This design was run with a modified .lib file in place of the original IHP SG13G2 PDK's. Gate delays, capacitances and power were changed (see the excerpt below), so these are not the results of the original IHP SG13G2. The PDK's .lef, .gds and wire RC files are unchanged.

$ cat src/rtl/ovf_dr_pkg.sv
// Shared dual-rail encodings, opcodes and helpers for the overflow detector.
package ovf_dr_pkg;

  typedef logic [1:0] dr_t;

  localparam dr_t DR_NULL = 2'b00;
  localparam dr_t DR_F    = 2'b01;
  localparam dr_t DR_T    = 2'b10;
  localparam dr_t DR_INV  = 2'b11;

  localparam logic [1:0] OP_ADD = 2'b00;
  localparam logic [1:0] OP_SUB = 2'b01;

  // Per-lane decode result carried from the lane checker to the top.
  typedef struct packed {
    logic ovf;
    logic err;
  } lane_res_t;

  // True for a legal data codeword (TRUE or FALSE).
  function automatic logic dr_valid(input dr_t x);
    return (x == DR_T) || (x == DR_F);
  endfunction

  // Single-rail value of a legal codeword.
  function automatic logic dr_bit(input dr_t x);
    return x == DR_T;
  endfunction

endpackage

$ cat src/rtl/ovf_lane_dr.sv
// Combinational signed-overflow and coding check for one ALU lane (MSBs only).
module ovf_lane_dr
  import ovf_dr_pkg::*;
(
  input  dr_t       a,
  input  dr_t       b,
  input  dr_t       res,
  input  logic      op_en,
  input  logic      op_sub,
  output lane_res_t res_c
);

  logic a_b;
  logic b_b;
  logic r_b;
  logic lane_err;

  // Lane is only trusted when all three pairs carry legal codewords.
  always_comb begin
    lane_err  = !dr_valid(a) || !dr_valid(b) || !dr_valid(res);
    a_b       = dr_bit(a);
    b_b       = dr_bit(b);
    r_b       = dr_bit(res);
    res_c.err = lane_err;
    res_c.ovf = op_en && !lane_err && (r_b != a_b) &&
                (op_sub ? (a_b != b_b) : (a_b == b_b));
  end

endmodule

$ cat src/rtl/ovf_detector_dr.sv
// Multi-lane dual-rail overflow detector with valid/ready output register,
// sticky overflow flag and optional saturating event counter (OVF_COUNT_EN).
module ovf_detector_dr
  import ovf_dr_pkg::*;
#(
  parameter int unsigned CH    = 4,
  parameter int unsigned CNT_W = 8
) (
  input  logic              clk,
  input  logic              rst_n,
  input  logic              in_valid,
  output logic              in_ready,
  input  logic [2*CH-1:0]   a_dr,
  input  logic [2*CH-1:0]   b_dr,
  input  logic [2*CH-1:0]   res_dr,
  input  logic [1:0]        sel0_dr,
  input  logic [1:0]        sel1_dr,
  output logic              out_valid,
  input  logic              out_ready,
  output logic [2*CH-1:0]   ovf_dr,
  output logic              ovf_any,
  output logic [CH:0]       code_err,
  input  logic              clr_sticky,
  output logic              ovf_sticky,
  output logic [CNT_W-1:0]  ovf_cnt
);

  logic            accept;
  logic            op_err;
  logic [1:0]      opcode;
  logic            op_en;
  logic            op_sub;
  logic [CH-1:0]   lane_ovf;
  logic [CH-1:0]   lane_err;
  lane_res_t       lane_res [CH];

  logic            out_valid_q, out_valid_d;
  logic [2*CH-1:0] ovf_dr_q, ovf_dr_d;
  logic            ovf_any_q, ovf_any_d;
  logic [CH:0]     code_err_q, code_err_d;
  logic            sticky_q, sticky_d;

  // Opcode decode; an illegal opcode pair disables every lane.
  always_comb begin
    op_err = !dr_valid(sel0_dr) || !dr_valid(sel1_dr);
    opcode = {dr_bit(sel1_dr), dr_bit(sel0_dr)};
    op_en  = !op_err && ((opcode == OP_ADD) || (opcode == OP_SUB));
    op_sub = (opcode == OP_SUB);
  end

  for (genvar i = 0; i < CH; i++) begin : g_lane
    ovf_lane_dr u_lane (
      .a      (dr_t'(a_dr[2*i +: 2])),
      .b      (dr_t'(b_dr[2*i +: 2])),
      .res    (dr_t'(res_dr[2*i +: 2])),
      .op_en  (op_en),
      .op_sub (op_sub),
      .res_c  (lane_res[i])
    );
    assign lane_ovf[i] = lane_res[i].ovf;
    assign lane_err[i] = lane_res[i].err;
  end

  assign in_ready = !out_valid_q || out_ready;
  assign accept   = in_valid && in_ready;

  // Output register next state: load on accept, drop to NULL when drained.
  always_comb begin
    out_valid_d = out_valid_q;
    ovf_dr_d    = ovf_dr_q;
    ovf_any_d   = ovf_any_q;
    code_err_d  = code_err_q;
    sticky_d    = sticky_q;
    if (accept) begin
      out_valid_d = 1'b1;
      for (int i = 0; i < CH; i++) begin
        ovf_dr_d[2*i +: 2] = lane_ovf[i] ? DR_T : DR_F;
      end
      ovf_any_d  = |lane_ovf;
      code_err_d = {op_err, lane_err};
    end else if (out_ready) begin
      out_valid_d = 1'b0;
      ovf_dr_d    = {CH{DR_NULL}};
      ovf_any_d   = 1'b0;
      code_err_d  = '0;
    end
    if (accept && (|lane_ovf)) begin
      sticky_d = 1'b1;
    end else if (clr_sticky) begin
      sticky_d = 1'b0;
    end
  end

  // Output and sticky registers.
  always_ff @(posedge clk or negedge rst_n) begin
    if (!rst_n) begin
      out_valid_q <= 1'b0;
      ovf_dr_q    <= {CH{DR_NULL}};
      ovf_any_q   <= 1'b0;
      code_err_q  <= '0;
      sticky_q    <= 1'b0;
    end else begin
      out_valid_q <= out_valid_d;
      ovf_dr_q    <= ovf_dr_d;
      ovf_any_q   <= ovf_any_d;
      code_err_q  <= code_err_d;
      sticky_q    <= sticky_d;
    end
  end

  assign out_valid  = out_valid_q;
  assign ovf_dr     = ovf_dr_q;
  assign ovf_any    = ovf_any_q;
  assign code_err   = code_err_q;
  assign ovf_sticky = sticky_q;

`ifdef OVF_COUNT_EN
  localparam int unsigned PC_W  = $clog2(CH + 1);
  localparam int unsigned SUM_W = ((CNT_W > PC_W) ? CNT_W : PC_W) + 1;

  logic [CNT_W-1:0] cnt_q, cnt_d;
  logic [PC_W-1:0]  pc;
  logic [SUM_W-1:0] sum;

  // Saturating count of overflowing lanes; an increment beats a clear.
  always_comb begin
    pc = '0;
    for (int i = 0; i < CH; i++) begin
      pc = pc + PC_W'(lane_ovf[i]);
    end
    sum   = SUM_W'(cnt_q) + SUM_W'(pc);
    cnt_d = cnt_q;
    if (accept && (pc != '0)) begin
      cnt_d = (sum > SUM_W'({CNT_W{1'b1}})) ? {CNT_W{1'b1}} : CNT_W'(sum);
    end else if (clr_sticky) begin
      cnt_d = '0;
    end
  end

  // Counter register.
  always_ff @(posedge clk or negedge rst_n) begin
    if (!rst_n) begin
      cnt_q <= '0;
    end else begin
      cnt_q <= cnt_d;
    end
  end

  assign ovf_cnt = cnt_q;
`else
  assign ovf_cnt = '0;
`endif

endmodule

$ cat config.mk
export PLATFORM = ihp-sg13g2
export DESIGN_NAME = ovf_detector_dr
export DESIGN_NICKNAME = d
export VERILOG_FILES = /design/src/rtl/ovf_dr_pkg.sv /design/src/rtl/ovf_lane_dr.sv /design/src/rtl/ovf_detector_dr.sv
export SDC_FILE = /design/constraint.sdc
export NUM_CORES = 1
export LEC_CHECK = 0
export ABC_AREA = 1
export BUFFER_PORTS_ARGS = -buffer_cell sg13g2_buf_2
export CAP_MARGIN = 20
export CORE_MARGIN = 35
export CORE_UTILIZATION = 50
export DETAILED_ROUTE_END_ITERATION = 8
export HOLD_SLACK_MARGIN = 0.08
export LIB_FILES = /design/modified/sg13g2_stdcell_typ_1p20V_25C.lib
export PLACE_DENSITY = 0.91
export SYNTH_ARGS = -nofsm -noshare
export SYNTH_HDL_FRONTEND = slang
export SYNTH_SLANG_ARGS = --single-unit
$ cat constraint.sdc
create_clock -name clk -period 1.9 [get_ports clk]
set_input_delay 0.095 -clock clk [delete_from_list [all_inputs] [get_ports clk]]
set_output_delay 0.095 -clock clk [all_outputs]
set_load 0.02 [all_outputs]
$ cat ihp-sg13g2_excerpts/config.mk
# Some lines of ihp-sg13g2/config.mk
# A value set with ?= is a default, which the design's own settings replace.
export DONT_USE_CELLS += \
sg13g2_lgcp_1 \
sg13g2_sighold \
sg13g2_slgcp_1 \
sg13g2_dfrbp_2
export IO_PLACER_V ?= Metal2
export IO_PLACER_H ?= Metal3
export MIN_ROUTING_LAYER    ?= Metal2
export MAX_ROUTING_LAYER    ?= Metal5
$ cat ihp-sg13g2_excerpts/tech.lef
# Some lines of ihp-sg13g2/lef/sg13g2_tech.lef
LAYER Metal2
  TYPE ROUTING ;
  DIRECTION VERTICAL ;
  PITCH 0.48 ;
  WIDTH 0.20 ;
END Metal2
LAYER Metal3
  TYPE ROUTING ;
  DIRECTION HORIZONTAL ;
  PITCH 0.42 ;
  WIDTH 0.20 ;
END Metal3
LAYER Metal4
  TYPE ROUTING ;
  DIRECTION VERTICAL ;
  PITCH 0.48 ;
  WIDTH 0.20 ;
END Metal4
LAYER Metal5
  TYPE ROUTING ;
  DIRECTION HORIZONTAL ;
  PITCH 0.42 ;
  WIDTH 0.20 ;
END Metal5
# Some lines of ihp-sg13g2/lef/sg13g2_stdcell.lef
SITE CoreSite
  CLASS CORE ;
  SIZE 0.48 BY 3.78 ;
END CoreSite
$ cat ihp-sg13g2_excerpts/setRC.tcl
# Some lines of ihp-sg13g2/setRC.tcl
# Resistance in kohm and capacitance in pF, per um of wire. Final timing uses extracted values instead.
set_layer_rc -layer Metal2 -resistance 2.53519E-03 -capacitance 1.69121E-04
set_layer_rc -layer Metal3 -resistance 1.54329E-03 -capacitance 1.82832E-04
set_layer_rc -layer Metal4 -resistance 6.31424E-04 -capacitance 1.66454E-04
set_layer_rc -layer Metal5 -resistance 6.84051E-04 -capacitance 8.57431E-05
set_wire_rc -signal -resistance 2.07259E-03 -capacitance 1.73072E-04
set_wire_rc -clock -resistance 2.48603E-03 -capacitance 1.44812E-04
$ cat ihp-sg13g2_excerpts/modified/cells.lib
/* modified .lib (not the original values) */
/* Excerpt of the modified library that the flow read. It holds, for a selection of cell families,
   the type with the most total area after synthesis. It also covers part of the worst setup path
   after synthesis. Some of that path's arcs have their delay table, with only the index points near
   the path's slews and loads. The other tables are samples, cut to their first index points. Other
   cells, attributes and tables are omitted. */
/* /design/modified/sg13g2_stdcell_typ_1p20V_25C.lib (modified) */
library (sg13g2_stdcell_typ_1p20V_25C) {
  delay_model : table_lookup;
  capacitive_load_unit (1,pf);
  leakage_power_unit : "1pW";
  time_unit : "1ns";
  voltage_unit : "1V";
  nom_voltage : 1.2;
  power_lut_template (POWER_7x7ds1) {
    variable_1 : input_transition_time;
    variable_2 : total_output_net_capacitance;
  }
  lu_table_template (TIMING_DELAY_7x7ds1) {
    variable_1 : input_net_transition;
    variable_2 : total_output_net_capacitance;
  }
  power_lut_template (passive_POWER_7x1ds1) {
    variable_1 : input_transition_time;
  }
  cell (sg13g2_a21o_1) {
    area : 12.7008;
    cell_leakage_power : 212.117;
    pin (X) {
      direction : "output";
      function : "((A1*A2)+B1)";
      timing () {
        related_pin : "A1";
        timing_sense : positive_unate;
        timing_type : combinational;
        cell_rise (TIMING_DELAY_7x7ds1) {
          index_1 ("0.0186, 0.0966, 0.174");
          index_2 ("0.001, 0.0234, 0.039");
          values ( \
            "0.102576, 0.192354, 0.248251", \
            "0.148137, 0.238073, 0.293943", \
            "0.180425, 0.271788, 0.327701" \
          );
        }
      }
    }
    pin (A1) {
      direction : "input";
      capacitance : 0.00323392;
      rise_capacitance : 0.00322488;
      fall_capacitance : 0.00324298;
    }
    pin (A2) {
      direction : "input";
      capacitance : 0.00334073;
      rise_capacitance : 0.00339315;
      fall_capacitance : 0.0032883;
    }
    pin (B1) {
      direction : "input";
      capacitance : 0.00313164;
      rise_capacitance : 0.00320819;
      fall_capacitance : 0.0030551;
    }
  }
  cell (sg13g2_buf_1) {
    area : 7.2576;
    cell_leakage_power : 141.206;
    pin (X) {
      direction : "output";
      function : "A";
      timing () {
        related_pin : "A";
        timing_sense : positive_unate;
        timing_type : combinational;
        cell_rise (TIMING_DELAY_7x7ds1) {
          index_1 ("0.0186, 0.0966, 0.174");
          index_2 ("0.001, 0.0234, 0.039");
          values ( \
            "0.0636172, 0.147603, 0.20338", \
            "0.106207, 0.191012, 0.24688", \
            "0.132849, 0.218597, 0.274359" \
          );
        }
      }
    }
    pin (A) {
      direction : "input";
      capacitance : 0.0026029;
      rise_capacitance : 0.00263664;
      fall_capacitance : 0.00256916;
    }
  }
  cell (sg13g2_dfrbpq_1) {
    area : 48.9888;
    cell_leakage_power : 699.407;
    pin (Q) {
      direction : "output";
      function : "IQ";
      timing () {
        related_pin : "CLK";
        timing_sense : non_unate;
        timing_type : rising_edge;
        cell_rise (TIMING_DELAY_7x7ds1) {
          index_1 ("0.0186, 0.0966, 0.174");
          index_2 ("0.0234, 0.039, 0.0648");
          values ( \
            "0.363352, 0.43439, 0.552257", \
            "0.425911, 0.49714, 0.614419", \
            "0.46781, 0.53902, 0.656282" \
          );
        }
      }
    }
    pin (CLK) {
      direction : "input";
      capacitance : 0.00238192;
      rise_capacitance : 0.00255364;
      fall_capacitance : 0.00218159;
      internal_power () {
        rise_power (passive_POWER_7x1ds1) {
          index_1 ("0.0186, 0.0966, 0.174");
          values ( \
            "0.0102735, 0.00991427, 0.00993882" \
          );
        }
      }
    }
    pin (D) {
      direction : "input";
      capacitance : 0.00122087;
      rise_capacitance : 0.0012122;
      fall_capacitance : 0.00122956;
    }
    pin (RESET_B) {
      direction : "input";
      capacitance : 0.00437453;
      rise_capacitance : 0.00438307;
      fall_capacitance : 0.00436741;
    }
    ff (IQ,IQN) {
      clear : "RESET_B'";
      clocked_on : "CLK";
      next_state : "D";
    }
  }
  cell (sg13g2_inv_1) {
    area : 5.4432;
    cell_leakage_power : 90.0946;
    pin (Y) {
      direction : "output";
      function : "!(A)";
    }
    pin (A) {
      direction : "input";
      capacitance : 0.00260938;
      rise_capacitance : 0.00265647;
      fall_capacitance : 0.0025623;
    }
  }
  cell (sg13g2_inv_2) {
    area : 7.2576;
    pin (Y) {
      direction : "output";
      function : "!(A)";
      timing () {
        related_pin : "A";
        timing_sense : negative_unate;
        timing_type : combinational;
        cell_fall (TIMING_DELAY_7x7ds1) {
          index_1 ("0.0966, 0.174, 0.3294");
          index_2 ("0.001, 0.0468");
          values ( \
            "0.0482475, 0.165321", \
            "0.0605767, 0.213178", \
            "0.0760452, 0.284645" \
          );
        }
      }
    }
    pin (A) {
      direction : "input";
      capacitance : 0.00516414;
      rise_capacitance : 0.00525652;
      fall_capacitance : 0.00507175;
    }
  }
  cell (sg13g2_inv_4) {
    area : 10.8864;
    pin (Y) {
      direction : "output";
      function : "!(A)";
      timing () {
        related_pin : "A";
        timing_sense : negative_unate;
        timing_type : combinational;
        cell_fall (TIMING_DELAY_7x7ds1) {
          index_1 ("0.0966, 0.174");
          index_2 ("0.001, 0.0936, 0.156");
          values ( \
            "0.0450922, 0.165925, 0.219348", \
            "0.0563068, 0.213794, 0.276877" \
          );
        }
      }
    }
    pin (A) {
      direction : "input";
      capacitance : 0.0102112;
      rise_capacitance : 0.0103943;
      fall_capacitance : 0.010028;
    }
  }
  cell (sg13g2_nand2_1) {
    area : 7.2576;
    cell_leakage_power : 140.555;
    pin (Y) {
      direction : "output";
      function : "!(A*B)";
      internal_power () {
        related_pin : "B";
        rise_power (POWER_7x7ds1) {
          index_1 ("0.0186, 0.0966");
          index_2 ("0.001, 0.0234");
          values ( \
            "0.00203324, 0.00218702", \
            "0.00187423, 0.00204513" \
          );
        }
      }
    }
    pin (A) {
      direction : "input";
      capacitance : 0.00328996;
      rise_capacitance : 0.00333751;
      fall_capacitance : 0.00324241;
    }
    pin (B) {
      direction : "input";
      capacitance : 0.00339506;
      rise_capacitance : 0.00352947;
      fall_capacitance : 0.00326063;
    }
  }
  cell (sg13g2_nand2_2) {
    area : 10.8864;
    pin (Y) {
      direction : "output";
      function : "!(A*B)";
      timing () {
        related_pin : "A";
        timing_sense : negative_unate;
        timing_type : combinational;
        cell_rise (TIMING_DELAY_7x7ds1) {
          index_1 ("0.0966, 0.174, 0.3294");
          index_2 ("0.001, 0.0468, 0.078");
          values ( \
            "0.0611859, 0.203083, 0.273541", \
            "0.0752404, 0.255852, 0.33465", \
            "0.0920898, 0.338098, 0.437358" \
          );
        }
      }
      timing () {
        related_pin : "B";
        timing_sense : negative_unate;
        timing_type : combinational;
        cell_fall (TIMING_DELAY_7x7ds1) {
          index_1 ("0.174, 0.3294");
          index_2 ("0.001, 0.0468");
          values ( \
            "0.11104, 0.316674", \
            "0.137277, 0.397997" \
          );
        }
      }
    }
    pin (A) {
      direction : "input";
      capacitance : 0.00637445;
      rise_capacitance : 0.00648001;
      fall_capacitance : 0.00626889;
    }
    pin (B) {
      direction : "input";
      capacitance : 0.00651297;
      rise_capacitance : 0.00678563;
      fall_capacitance : 0.0062403;
    }
  }
  cell (sg13g2_nor2_1) {
    area : 7.2576;
    cell_leakage_power : 117.751;
    pin (Y) {
      direction : "output";
      function : "!(A+B)";
    }
    pin (A) {
      direction : "input";
      capacitance : 0.00273661;
      rise_capacitance : 0.00271096;
      fall_capacitance : 0.00276226;
    }
    pin (B) {
      direction : "input";
      capacitance : 0.00262715;
      rise_capacitance : 0.00269349;
      fall_capacitance : 0.00256081;
    }
  }
  cell (sg13g2_nor2_2) {
    area : 10.8864;
    pin (Y) {
      direction : "output";
      function : "!(A+B)";
      timing () {
        related_pin : "B";
        timing_sense : negative_unate;
        timing_type : combinational;
        cell_rise (TIMING_DELAY_7x7ds1) {
          index_1 ("0.0186, 0.0966");
          index_2 ("0.001, 0.0234");
          values ( \
            "0.0546672, 0.174798", \
            "0.0907894, 0.234506" \
          );
        }
      }
    }
    pin (A) {
      direction : "input";
      capacitance : 0.00522299;
      rise_capacitance : 0.00518184;
      fall_capacitance : 0.00526414;
    }
    pin (B) {
      direction : "input";
      capacitance : 0.00504389;
      rise_capacitance : 0.00517601;
      fall_capacitance : 0.00491176;
    }
  }
  cell (sg13g2_o21ai_1) {
    area : 9.072;
    cell_leakage_power : 108.91;
    pin (Y) {
      direction : "output";
      function : "!((A1+A2)*B1)";
      timing () {
        related_pin : "A2";
        timing_sense : negative_unate;
        timing_type : combinational;
        cell_rise (TIMING_DELAY_7x7ds1) {
          index_1 ("0.0186, 0.0966");
          index_2 ("0.001, 0.0234");
          values ( \
            "0.0801228, 0.296419", \
            "0.120419, 0.345229" \
          );
        }
      }
    }
    pin (A1) {
      direction : "input";
      capacitance : 0.00269724;
      rise_capacitance : 0.00277134;
      fall_capacitance : 0.00262314;
    }
    pin (A2) {
      direction : "input";
      capacitance : 0.00267248;
      rise_capacitance : 0.00282203;
      fall_capacitance : 0.00252293;
    }
    pin (B1) {
      direction : "input";
      capacitance : 0.0025677;
      rise_capacitance : 0.0026397;
      fall_capacitance : 0.00249571;
    }
  }
  cell (sg13g2_tielo) {
    area : 7.2576;
    cell_leakage_power : 83.3011;
    pin (L_LO) {
      direction : "output";
      function : "0";
    }
  }
  cell (sg13g2_xnor2_1) {
    area : 14.5152;
    cell_leakage_power : 366.162;
    pin (Y) {
      direction : "output";
      function : "!(A^B)";
      timing () {
        related_pin : "A";
        timing_sense : non_unate;
        timing_type : combinational;
        cell_rise (TIMING_DELAY_7x7ds1) {
          index_1 ("0.0186, 0.0966");
          index_2 ("0.001, 0.0234, 0.039");
          values ( \
            "0.0892096, 0.305721, 0.453209", \
            "0.134378, 0.358476, 0.506562" \
          );
        }
      }
      internal_power () {
        related_pin : "B";
        rise_power (POWER_7x7ds1) {
          index_1 ("0.0186, 0.0966");
          index_2 ("0.001, 0.0234");
          values ( \
            "0.00803421, 0.00800082", \
            "0.00769364, 0.00785287" \
          );
        }
      }
    }
    pin (A) {
      direction : "input";
      capacitance : 0.00489096;
      rise_capacitance : 0.00491983;
      fall_capacitance : 0.00486208;
    }
    pin (B) {
      direction : "input";
      capacitance : 0.00442683;
      rise_capacitance : 0.00444536;
      fall_capacitance : 0.0044083;
    }
  }
}
(results with the modified .lib)
---- Yosys cells after proc, flatten, opt, wreduce, memory -nomap -nowiden ----
Index checks and enable logic that the tools add are counted.
storage, ports and cells
  register bits after elaboration ......... 16
  input bits .............................. 33
  output and inout bits ................... 25
cells by class
  equal/unequal tests ..................... 41
  muxes and demuxes ....................... 17
  reduce and logical (&&, ||, !) cells .... 64
operators with widths
  cell                                                  count
  equality test 2 x 1 -> 1 bit (second input constant)  15
  equality test 2 bit (second input constant)           14
  logical OR 1 bit                                      25
  zero test 1 bit                                       20
  2-to-1 mux 8 bit                                      2
  logical AND 1 bit                                     15
  2-to-1 mux 5 bit                                      2
  2-to-1 mux 1 bit                                      9
  2-to-1 mux 2 bit                                      4
  != test 1 bit                                         8
  equality test 1 bit                                   4
  nonzero test 2 bit                                    2
  OR reduction 4 bit                                    1
  zero test 2 bit                                       1

---- Logic depth before layout (Yosys ltp) ----
  depth after elaboration ................. 12
  gate-level depth with buffers ........... 10
  mapped depth without buffers ............ 10

---- By module ----
Synthesis repeated with hierarchy kept, for this count alone.
unflattened totals
  cell total of the unflattened synthesis .. 189
  area total of the unflattened synthesis .. 2260.7 um2
modules (own cells, without submodules)
  module           instances  cells each  area an instance (um2)
  ovf_detector_dr  1          85          1382.6
  ovf_lane_dr      4          26          219.5

---- Worst setup path before layout ----
No wires, ideal clock.
  kind .................................... register to register
  start point ............................. register out_valid_q (netlist: out_valid)
  end point ............................... register code_err_q[0] (netlist: code_err[0])
  library setup time ...................... 0.224 ns
  data arrival time ....................... 1.372 ns
  data required time ...................... 1.676 ns
  setup slack ............................. 0.304 ns
  stages on the path, launching flop included .. 7
  buffers on the path ..................... 0
  cells stage by stage .................... dfrbpq_1 nand2_2 nand2_2 inv_4 nor2_2 inv_2 o21ai_1
between the ends
  word-level cells in the longest chain between the ends .. 4
ends and longest elaborated chain
  item                                                    line                    source
  from (decl)                                             ovf_detector_dr.sv:37   logic out_valid_q, out_valid_d;
  from (signal assigned)                                  ovf_detector_dr.sv:103  out_valid_q <= out_valid_d;
  zero test 1 bit *                                       ovf_detector_dr.sv:64   assign in_ready = !out_valid_q || out_ready;
  logical OR 1 bit *                                      ovf_detector_dr.sv:64
  named net in_ready                                      ovf_detector_dr.sv:12   output logic in_ready,
  logical AND 1 bit *                                     ovf_detector_dr.sv:65   assign accept = in_valid && in_ready;
  2-to-1 mux 5 bit or nonzero test 2 bit (tied branches)  -
  to (signal assigned)                                    ovf_detector_dr.sv:106  code_err_q <= code_err_d;
  to (decl)                                               ovf_detector_dr.sv:40   logic [CH:0] code_err_q, code_err_d;
The timed path passes the listed nets; every way through them passes the cells marked *.
A chain may end at the register's enable or synchronous reset.

---- Final worst setup path ----
  start point ............................. register out_valid_q (netlist: out_valid)
  end point ............................... register code_err_q[1] (netlist: code_err[1])
between the ends
  word-level cells in the longest chain between the ends .. 4
ends and longest elaborated chain
  item                                                    line
  zero test 1 bit *                                       ovf_detector_dr.sv:64
  logical OR 1 bit *                                      ovf_detector_dr.sv:64
  logical AND 1 bit *                                     ovf_detector_dr.sv:65
  2-to-1 mux 5 bit or nonzero test 2 bit (tied branches)  -
Mark *: on every way between the ends. The rest lies on a longest branch, timed or not.

---- Cells and area after synthesis, for the excerpt's cell types ----
cells by type
  cell type                     count  area of all instances (um2)
  dfrbpq_1                      16     783.8
  nand2_1                       31     225.0
  xnor2_1                       12     174.2
  o21ai_1                       14     127.0
  inv_1                         23     125.2
  nand2_2                       8      87.1
  nor2_1                        11     79.8
  buf_1                         8      58.1
  nor2_2                        4      43.5
  inv_4                         2      21.8
  inv_2                         2      14.5
  a21o_1                        1      12.7
  tielo                         1      7.3
  types not in the excerpt (4)  20     246.8
  total                         153    2006.7

---- Cell delays on the worst setup path before layout ----
No wires, ideal clock.
launch
  kind .................................... register to register
  clock arrival at the launching flip-flop .. 0.0000 ns
arcs
  cell type  timing arc  edges         input transition (ns)  fanout  load (pF)  cell delay (ns)  arrival at the output (ns)
  dfrbpq_1   CLK to Q    rise to rise  0.0000                 2       0.0268     0.3638           0.3638
  nand2_2    B to Y      rise to fall  0.1914                 3       0.0295     0.2459           0.6097
  nand2_2    A to Y      fall to rise  0.1804                 7       0.0308     0.1951           0.8049
  inv_4      A to Y      rise to fall  0.1567                 10      0.0327     0.1050           0.9098
  nor2_2     B to Y      fall to rise  0.0759                 6       0.0220     0.2101           1.1199
  inv_2      A to Y      rise to fall  0.1989                 8       0.0202     0.1307           1.2506
  o21ai_1    A2 to Y     fall to rise  0.0949                 1       0.0012     0.1216           1.3723
end of the path
  data arrival time ....................... 1.3723 ns
  data required time ...................... 1.6764 ns
  setup slack ............................. 0.3041 ns

(results with the modified .lib)
==> run summary <==
Of the cells placed in the final design, the portion with a size suffix greater than 1 is 33.49%. The root buffer cell chosen for the clock tree is sg13g2_buf_2. The commonest non-fill, non-tap cell in the layout is sg13g2_buf_2. For the pin with the worst max-slew slack, the measured transition is 0.3764 ns. The run gives 0 ns as the sum of negative setup slack. The tools report the clock network fraction of design power as 14.7%. Excluding fillers, the count of instances in the completed layout stands at 209.

The number of buffers inserted by port buffering is 49, and the via count of the first global-routing pass is 1044. Via total after detailed routing: 995. The setup path with the least slack is of type reg2reg. The logs give 3803 um^2 for the core area and 0.002979 V for the worst vdd rail ir drop. Dividing the synthesized area by the synthesized cell count gives 13.12 um^2. Once detailed placement completed, the half-perimeter wirelength came to 4648 um. The run gives 0 as the setup fix buffers added after clock tree synthesis. In this run the worst hold path is classified as in2async. The die is 133.4 um tall. The clock net in this run drives a total of 16 sinks.

For this design, the CTS-stage hold fixing added 0 buffers. The number of rows created at floorplan was 16; the width of the die was 133.4 um. The run gives 2 as the maximum buffer depth of the clock tree. The worst setup path is launched from a flip-flop.

Maximum number of pins on one net before global-route repair: 9. The run gives 0 as the number of antenna violations at the first check in global routing. For the largest clock skew in the final design, the log shows 0.008117 ns. The run gives 0 as the count of antenna diodes in the layout. The routed length on Metal3 was 2160 um; the source-to-sink clock delay at the later pin of the worst-skew pair was 0.24 ns.

The tools report the count of boundary I/O pins as 58. The global-route wire length before repair is 7488 um, and the number of storage elements in the synthesis netlist is 16. Compared with the post-synthesis result, the final layout area differs by 25.14%. The fraction of power spent switching nets was 23.70%. For the number of CTS-inserted buffers, the log shows 5. By instance count, the cell type seen most on the critical path is sg13g2_nand2_2. The Metal2 wire length was 3025 um. The final hold violation count was 0; the number of placed instances with taps included was 204.

For the worst setup path, the data required time is 1.90 ns. The clock period could shrink to 1.665 ns. The routed design has 5203 um of wire. In this run, the combinational gates consume 20.7% of the power. The total overflow left after global routing is 0.

On the critical path, the stage with the largest delay is an instance of sg13g2_dfrbpq_1. The share of the clock period used by the worst path after layout was 87.63%; the highest fanout seen on the critical path was 8. The tools report the setup violation total in the final timing report as 0.

The final layout contains 244 nets. The tools report the power after layout as 703.3 uW. At the worst endpoint, the arrival time is 1.66 ns. The number of warnings printed during yosys synthesis is 1. TritonCTS built the clock tree. The congestion estimate from routability-driven global placement came to 0.5330.

The cell count after synthesis came out at 153. For this design the ratio of total power to cell area is 280.1 nW/um^2. Sequential elements use 39.06% of the synthesized area. The cell area after synthesis is 2007 um^2. The logs give 536.5 uW for the internal power and 0 for the post-detailed-route DRC marker count. Across every metal layer, demand over resource in global routing totals 3.961%. The leakage component of the power was 0.1375 uW.

The run finished with clean final reports. Dividing the detail-routed via count by the number of cells gives 4.761. The number of max-cap violations was 0; the count of nets left with antenna violations after detail routing was 0. The worst pin sits at a relative slew slack of 84.99%. The max-fanout violation count came out at 0. The top cell types in the final layout, fill and taps aside, are sg13g2_buf_2, sg13g2_nand2_1, sg13g2_inv_1. Clock-pin slew was measured on the worst setup and hold paths at 0.06 ns.

After detailed routing, the average wire length per cell comes to 24.89 um. The floorplan step defined a die boundary enclosing 17780 um^2. The number of DRC violations after detailed-routing iteration 0 was 25; the number of pins exceeding their max-slew limit in the final report was 0. Synthesis instantiated 17 different standard cells from the library. The well-tap cell count is 0. The share of total power dissipated in sequential elements is 64.6%. In this run, post-CTS repair resized a total of 0 instances.

The analysis attributes to net switching a power of 166.7 uW. On the worst path, the slowest cell contributes a delay of 0.33 ns. Before antenna repair, the detailed router went through 4 iterations. The critical path capture point type is a flip-flop. For this configuration, the core starts out at a cell density of 52.77%. The tools report the total Metal4 wirelength after detailed routing as 18 um. The signal on the critical path passes through nand2_2 > nand2_2 > inv_4 > nor2_2 > inv_2 > o21ai_1.

Setup repair after global routing left no endpoint under its margin. The tools report the H-tree depth as 2. The tools report the maximum clock frequency as 600.6 MHz.
[final timing paths]
path                                           end  cells past startpoint               startpoint  slack (ns)
setup / recovery           code_err[1]$_DFFE_PN0P_                      6    out_valid$_DFFE_PN0P_        0.23
hold / removal               out_valid$_DFFE_PN0P_                      1                    rst_n        0.15
setup reg to reg           code_err[1]$_DFFE_PN0P_                      6    out_valid$_DFFE_PN0P_        0.23
hold reg to reg            code_err[3]$_DFFE_PN0P_                      2  code_err[3]$_DFFE_PN0P_        0.50
max in group asynchronous    ovf_dr[5]$_DFFE_PN0P_                      2                    rst_n        1.37
min in group clk            ovf_sticky$_DFFE_PN0P_                      3               clr_sticky        0.16
[cell usage after synthesis]
master           number  area share, %
sg13g2_nand2_2        8            4.3
sg13g2_xor2_1        12            8.7
sg13g2_nand2_1       31             11
sg13g2_tielo          1           0.36
sg13g2_nand2b_1       2           0.90
sg13g2_a21oi_1        1           0.45
sg13g2_inv_1         23            6.2
sg13g2_xnor2_1       12            8.7
sg13g2_a21o_1         1           0.63
sg13g2_nor2_2         4            2.2
sg13g2_buf_1          8            2.9
sg13g2_inv_2          2           0.72
sg13g2_nand3_1        5            2.3
sg13g2_nor2_1        11            4.0
sg13g2_o21ai_1       14            6.3
sg13g2_dfrbpq_1      16             39
sg13g2_inv_4          2            1.1
[cells by family after synthesis]
logic type	count (synthesis)	synth area share, %
compound gates	16	7.414
other cells	1	0.3617
buf+inv	35	10.94
simple gates	61	24.86
flops	16	39.06
xor+xnor	24	17.36
[layout make-up]
cell class	instances	area [um^2]
tie cells	8	58.06
flip-flops and latches	16	783.8
inverters	27	161.5
repair buffers	52	466.3
clock buffers	5	45.36
fillers	199	1292
multi-input cells	101	996.1
[through the flow]
step	utilization [%]	hold slack, ns	setup slack (ns)	instance area (um^2)
after detailed placement	64.84	0.4060	0.2565	2466
after CTS	66.03	0.1509	0.2416	2511
after floorplan	-	0.2541	0.3041	2058
final	66.03	0.1541	0.2350	2511
after global placement	64.84	0.4029	0.3244	2466
after global routing	66.03	0.1416	0.1053	2511
[flip-flops by register name, summed over array words and instances (netlist names)]
| register | flops |
|---|---|
| ovf_sticky | 1 |
| ovf_any | 1 |
| ovf_dr | 8 |
| code_err | 5 |
| out_valid | 1 |
[power by group through the flow]
stage	Combinational [uW]	Sequential [uW]	Clock (uW)
floorplan	74.1	474	0
global placement	143	460	0
detailed placement	147	461	0
CTS	147	455	103
global route	163	456	114
finish	146	454	104
[metal layers]
| layer | share of wire, % | GRT usage [%] | vias up |
|---|---|---|---|
| Metal5 | 0 | 0 | - |
| Metal4 | 0.35 | 0 | 0 |
| Metal3 | 42 | 6.082 | 6 |
| Metal2 | 58 | 10.20 | 421 |
| Metal1 | - | - | 568 |
[worst max-delay path, delay by kind of cell (launching register included)]
family                 cells  cell delay, ns
and+or+nand+nor            3            0.58
DFF                        1            0.33
buffers and inverters      2            0.30
AOI/OAI and AO/OA          1            0.19
(Power assumes the default switching activity.)
